===== src/rtl/sq_register.sv =====
// Sequence register: captures the order code from the write bus and holds the EXTEND, next-instruction,
// inhibit and interrupt status bits. Optional macro SQ_RUPT_EN enables interrupt pending/entry logic.
module sq_register (
    input  logic       clock,
    input  logic       rst_n,
    input  logic       vcc,
    input  logic       gnd,
    input  logic       gojam,
    input  logic       nisq,
    input  logic       t02,
    input  logic       t12_n,
    input  logic       phs2_n,
    input  logic       wt_n,
    input  logic       rt_n,
    input  logic       ct_n,
    input  logic       wl16_n,
    input  logic       wl14_n,
    input  logic       wl13_n,
    input  logic       wl12_n,
    input  logic       wl11_n,
    input  logic       wl10_n,
    input  logic       ext,
    input  logic       extpls,
    input  logic       inkl,
    input  logic       inkbt1,
    input  logic       relpls,
    input  logic       inhlpls,
    input  logic       ovnhrp,
    input  logic       n5xp4,
    input  logic       mnhrpt,
    input  logic       ruptor_n,
    input  logic       krpt,
    input  logic       mtcsai,
    output logic [2:0] sq,
    output logic [1:0] qc,
    output logic       sqr10,
    output logic       sqext,
    output logic       futext,
    output logic       nisql,
    output logic       inhint,
    output logic       rptpend,
    output logic       iip
);

    localparam int unsigned SQ_W = 3;
    localparam int unsigned QC_W = 2;

    logic [SQ_W-1:0] r_sq;
    logic [QC_W-1:0] r_qc;
    logic            r_sqr10;
    logic            r_sqext;
    logic            r_futext;
    logic            r_nisql;
    logic            r_inhint;
    logic            w_ld;
    logic            w_rupt;
    logic            w_unused;

    assign w_ld = r_nisql & ~t12_n & ~wt_n & ~inkl;

`ifdef SQ_RUPT_EN
    logic r_rptpend;
    logic r_iip;

    assign w_rupt = w_ld & r_rptpend & ~r_inhint & ~r_iip & ~ovnhrp & ~n5xp4
                  & ~mnhrpt & ~inkbt1 & ~r_futext;

    // Pending request and interrupt-in-progress; a taken entry retires the pending request.
    always_ff @(posedge clock) begin
        if (!rst_n || gojam) begin
            r_rptpend <= 1'b0;
            r_iip     <= 1'b0;
        end else begin
            if (krpt)
                r_rptpend <= 1'b0;
            else if (!ruptor_n)
                r_rptpend <= 1'b1;
            else if (w_rupt)
                r_rptpend <= 1'b0;

            if (w_rupt)
                r_iip <= 1'b1;
            else if (relpls)
                r_iip <= 1'b0;
        end
    end

    assign rptpend  = r_rptpend;
    assign iip      = r_iip;
    assign w_unused = ^{vcc, gnd, t02, phs2_n, rt_n, ct_n};
`else
    assign w_rupt   = 1'b0;
    assign rptpend  = 1'b0;
    assign iip      = 1'b0;
    assign w_unused = ^{vcc, gnd, t02, phs2_n, rt_n, ct_n, ruptor_n, krpt,
                        inkbt1, ovnhrp, n5xp4, mnhrpt};
`endif

    // Order-code load and status flags; set requests beat same-cycle clears.
    always_ff @(posedge clock) begin
        if (!rst_n || gojam) begin
            r_sq     <= '0;
            r_qc     <= '0;
            r_sqr10  <= 1'b0;
            r_sqext  <= 1'b0;
            r_futext <= 1'b0;
            r_nisql  <= 1'b0;
            r_inhint <= 1'b0;
        end else begin
            if (w_rupt) begin
                r_sq    <= '0;
                r_qc    <= '0;
                r_sqr10 <= 1'b0;
                r_sqext <= 1'b0;
            end else if (w_ld) begin
                r_sq    <= {~wl16_n, ~wl14_n, ~wl13_n};
                r_qc    <= {~wl12_n, ~wl11_n};
                r_sqr10 <= ~wl10_n;
                r_sqext <= r_futext;
            end

            if (ext || extpls)
                r_futext <= 1'b1;
            else if (w_ld)
                r_futext <= 1'b0;

            if (nisq)
                r_nisql <= 1'b1;
            else if (w_ld)
                r_nisql <= 1'b0;

            if (inhlpls || mtcsai)
                r_inhint <= 1'b1;
            else if (relpls)
                r_inhint <= 1'b0;
        end
    end

    assign sq     = r_sq;
    assign qc     = r_qc;
    assign sqr10  = r_sqr10;
    assign sqext  = r_sqext;
    assign futext = r_futext;
    assign nisql  = r_nisql;
    assign inhint = r_inhint;

endmodule


===== config.mk =====
export PLATFORM = ihp-sg13g2
export DESIGN_NAME = sq_register
export DESIGN_NICKNAME = d
export VERILOG_FILES = /design/src/rtl/sq_register.sv
export SDC_FILE = /design/constraint.sdc
export NUM_CORES = 1
export LEC_CHECK = 0
export BUFFER_PORTS_ARGS = -buffer_cell sg13g2_buf_2
export CAP_MARGIN = 10
export CORE_AREA = 18 18 81 84
export CTS_CLUSTER_SIZE = 4
export DETAILED_ROUTE_END_ITERATION = 10
export DIE_AREA = 0 0 99 102
export GPL_ROUTABILITY_DRIVEN = 0
export MAX_ROUTING_LAYER = Metal4
export SLEW_MARGIN = 20
export SYNTH_ARGS = -nofsm -noshare
export SYNTH_HDL_FRONTEND = slang
export SYNTH_SLANG_ARGS = --single-unit
export TNS_END_PERCENT = 100

===== constraint.sdc =====
create_clock -name clock -period 0.8 [get_ports clock]
set_input_delay 0.08 -clock clock [delete_from_list [all_inputs] [get_ports clock]]
set_output_delay 0.08 -clock clock [all_outputs]
set_load 0.005 [all_outputs]

* After elaboration in Yosys (flattened, before gate mapping)
Cells that the tools add are included.
Cells by class: muxes and demuxes 5, reduce and logical (&&, ||, !) cells 7, bitwise operators 12
Operators by type and width (number):
- $not A1 Y1 | 9
- $reduce_bool A2 Y1 | 3
- $mux W1 | 5
- $and A1 B1 Y1 | 3
- $logic_or A1 B1 Y1 | 3
- $logic_not A1 Y1 | 1
Word-level totals: bits in registers 10, input port bits 30, output and inout bits 12

* Logic depth before layout (Yosys ltp)
depth in word-level cells 6, mapped depth 5

* Worst setup path before layout
No wires, ideal clock.
path type register -> register, start point register r_nisql, in the netlist nisql, end point register r_futext, in the netlist futext, slack 0.070 ns, arrival 0.608 ns, setup time 0.122 ns, stages on the path, launching flop included 5, path through dfrbpq_1 > nor2b_2 > and2_1 > buf_8 > o21ai_1
Between the ends: longest elaborated chain between the ends 4
Ends and longest elaborated chain:
- from (decl) | line 53 | logic r_nisql;
- from (signal assigned) | line 107 | r_nisql <= 1'b0;
- from (signal assigned) | line 128 | r_nisql <= 1'b1;
- from (signal assigned) | line 130 | r_nisql <= 1'b0;
- $and A1 B1 Y1 (3 in a row) | line 59 | assign w_ld = r_nisql & ~t12_n & ~wt_n & ~inkl;
- $reduce_bool A2 Y1 (no line)
- to (signal assigned) | line 106 | r_futext <= 1'b0;
- to (signal assigned) | line 123 | r_futext <= 1'b1;
- to (signal assigned) | line 125 | r_futext <= 1'b0;
- to (decl) | line 52 | logic r_futext;
No other way between the ends. A chain may end at the register's enable or synchronous reset.

* Worst setup path after layout
start point register r_nisql, in the netlist nisql, end point register r_sq[1], in the netlist sq[1]
Between the ends: longest elaborated chain between the ends 3
Ends and longest elaborated chain:
- $and A1 B1 Y1 (3 in a row) | line 59
- to (signal assigned) | line 116 | r_sq <= {~wl16_n, ~wl14_n, ~wl13_n};
- to (decl) | line 48 | logic [SQ_W-1:0] r_sq;
No other way between the ends.

==> flow_metrics.py <==
metrics = {
    "status": {
        "outcome": "finished clean",
    },
    "synth": {
        "avgSynthCellArea_um2": 16.4,
        "yosysUniqueCellTypes": 14,
        "netlist_area_um2": 934,
        "yosysWarningCount": 1,
        "synth_top_area_share_pct": 52.4,
        "synth_compound_gate_area_share_pct": 9.71,
        "synth_top_area_cell": "dfrbpq_1",
        "yosysSeqAreaShare_pct": 52.4,
        "ys_ff_latch": 10,
        "syn_inst": 57,
        "synth_mux_area_share_pct": 0,
        "yosys.area_share.simple_pct": 23.7,
        "synthTopCellsByArea": "dfrbpq_1, o21ai_1, nand4_1",
        "synth_comb_area_leader": "simple AND/OR/NAND/NOR gates",
        "synthXorXnorAreaFrac_pct": 0,
    },
    "finish": {
        "stdcell_area_um2": 1300,
        "instances_no_fill": 100,
        "fin_util_pct": 32.4,
        "nFillCells": 279,
        "layout.nets": 132,
        "syn_to_final_growth_pct": 38.8,
        "antenna_cells": 0,
        "drive_gt1_share_pct": 39.0,
    },
    "routing": {
        "route.metal3.wl_mm": 1.00,
        "drc": 0,
        "drt-metal2-wl_mm": 1.12,
        "drt_first_pass_iters": 2,
        "vias": 466,
        "drt_iter0_markers": 17,
        "dr_wl_metal4_um": 0,
        "ant_nets": 0,
        "drt-total-wl_mm": 2.12,
        "routed_via_density": 4.66,
        "post_drt_wl_per_cell_um": 21.2,
    },
    "worst_setup_path": {
        "critPathKind": "reg2reg",
        "path_cells": "nor2b_2 > buf_4 > nand4_1 > o21ai_1",
        "start_kind": "flop",
        "cp.required_ns": 0.83,
        "critPathMaxStageDelay_ns": 0.20,
        "crit_fanout": 7,
        "cp_slowest_cell": "dfrbpq_1",
        "cp.arrival_ns": 0.76,
        "endpoint_kind": "flop",
    },
    "sta": {
        "rsz0062_at_grt": "no",
        "finalHoldViolCount": 0,
        "drv_slew": 0,
        "setup_tns_ns": 0,
        "setup_viol": 0,
        "drv_fanout": 0,
        "fin_skew_ns": 0.000518,
        "finalWorstSetupSlack_ns": 0.0704,
        "max_freq_ghz": 1.37,
        "period_share_pct": 91.2,
        "tightest_slew_ns": 0.149,
        "relSlewSlack_pct": 94.1,
        "finalWorstPathRequiredPeriod_ns": 0.730,
    },
    "global_routing": {
        "grt_pass1_wl_mm": 3.25,
        "grt_max_degree": 9,
        "globalRouteOverflowTotal": 0,
        "first_global_vias": 526,
        "antenna_found_initial": 0,
        "grtUsageTotal_pct": 4.15,
    },
    "clock_tree": {
        "cts_tree": "built",
        "cts.sink_count": 10,
        "clk_pin_slew_ns": 0.06,
        "cts_made_buffers": 3,
        "postCtsHoldBufs": 0,
        "clock_latency_ns": 0.16,
        "clk_path_buf_depth": 2,
        "root_buffer": "buf_2",
        "h-tree-depth": 1,
        "cts_resized": 0,
        "cts_setup_buffers": 0,
    },
    "floorplanning": {
        "rows": 17,
        "die_w_um": 99,
        "start_util_pct": 23.3,
        "die_h_um": 102,
        "core_um2": 4010,
        "n_tap_cell": 0,
        "die_area_um2": 10100,
        "pin_count": 42,
    },
    "pwr": {
        "irDropWorstVdd_v": 0.00318,
        "p_leak_uw": 0.174,
        "p_per_area_nw_per_um2": 736,
    },
    "placed_design": {
        "numPortBuffers": 27,
        "hpwl_mm": 1.79,
        "dp.cells": 97,
        "dp_slack_ns": 0.0712,
        "place_area_um2": 1260,
    },
    "run": {
        "drv_cap": 0,
    },
    "hold_path": {
        "hold_path_class": "in2reg",
    },
}
[final timing paths]
path	end	from	cells after the start	slack (ns)
worst min-delay path	nisql	nisq	3	0.09
worst max-delay path	sq[1]	nisql	4	0.07
worst max register to register	sq[1]	nisql	4	0.07
worst min register to register	sq[0]	sq[0]	2	0.30
[final cells by class]
type                    count  area, µm²  share of cell area (%)
tie cells                  12       87.1                    6.71
flip-flops and latches     10        490                    37.8
repair buffers             35        348                    26.9
multi-input cells          34        312                    24.1
clock buffers               3       27.2                    2.10
inverters                   6       32.7                    2.52
[cells in the mapped netlist]
library cell and count:
dfrbpq_1 10, nand2_1 10, o21ai_1 10, nand4_1 7
inv_1 6, buf_8 3, buf_1 2, nor2b_1 2
nor2b_2 2, and2_1 1, nor2_2 1, nor3_1 1
tiehi 1, tielo 1
[layer usage]
layer,part of all wire (%),track usage [%]
Metal2,53,6.68
Metal3,47,5.43
Metal4,0,0
Metal5,0,-
[power by group]
| part | total, µW | switching [µW] | internal, µW |
|---|---|---|---|
| Clock | 179 | 104 | 74.7 |
| Sequential | 686 | 3.22 | 683 |
| Combinational | 89.5 | 40.0 | 49.5 |
| Total | 955 | 148 | 807 |
[sequential cells by signal (all words and copies together), names as in the netlist]
name,cells
sq,3
sqext,1
nisql,1
inhint,1
qc,2
sqr10,1
futext,1
[worst max-delay path, delay by kind of cell (launching register included)]
kind	cells	cell delay, ns
buffers and inverters	1	0.12
flip-flops	1	0.20
AND/OR/NAND/NOR	2	0.23
AO/OA/AOI/OAI	1	0.06
[metrics by stage]
step           power (µW)  hold WS (ns)
6_report              955        0.0885
5_1_grt               997        0.0834
4_1_cts               962        0.0800
3_5_place_dp          786         0.257
3_3_place_gp          784         0.240
2_1_floorplan         741         0.176
[placed cells by master, fill, tap and decap left out, types with 2 or more instances in the layout]
master / instances
tielo: 2
buf_8: 2
buf_1: 2
dfrbpq_1: 10
buf_2: 33
nor2b_2: 2
o21ai_1: 10
nor2b_1: 2
nand4_1: 7
inv_1: 6
tiehi: 10
nand2_1: 10
[logic make-up (layout without fill, tap and decap cells)]
family | count (synthesis) | in the layout
AO/OA/AOI/OAI | 10 | 10
buffers and inverters | 11 | 44
other | 2 | 12
AND/OR/NAND/NOR | 24 | 24
flip-flops | 10 | 10
Note: power is estimated with default switching activity, not from simulation.
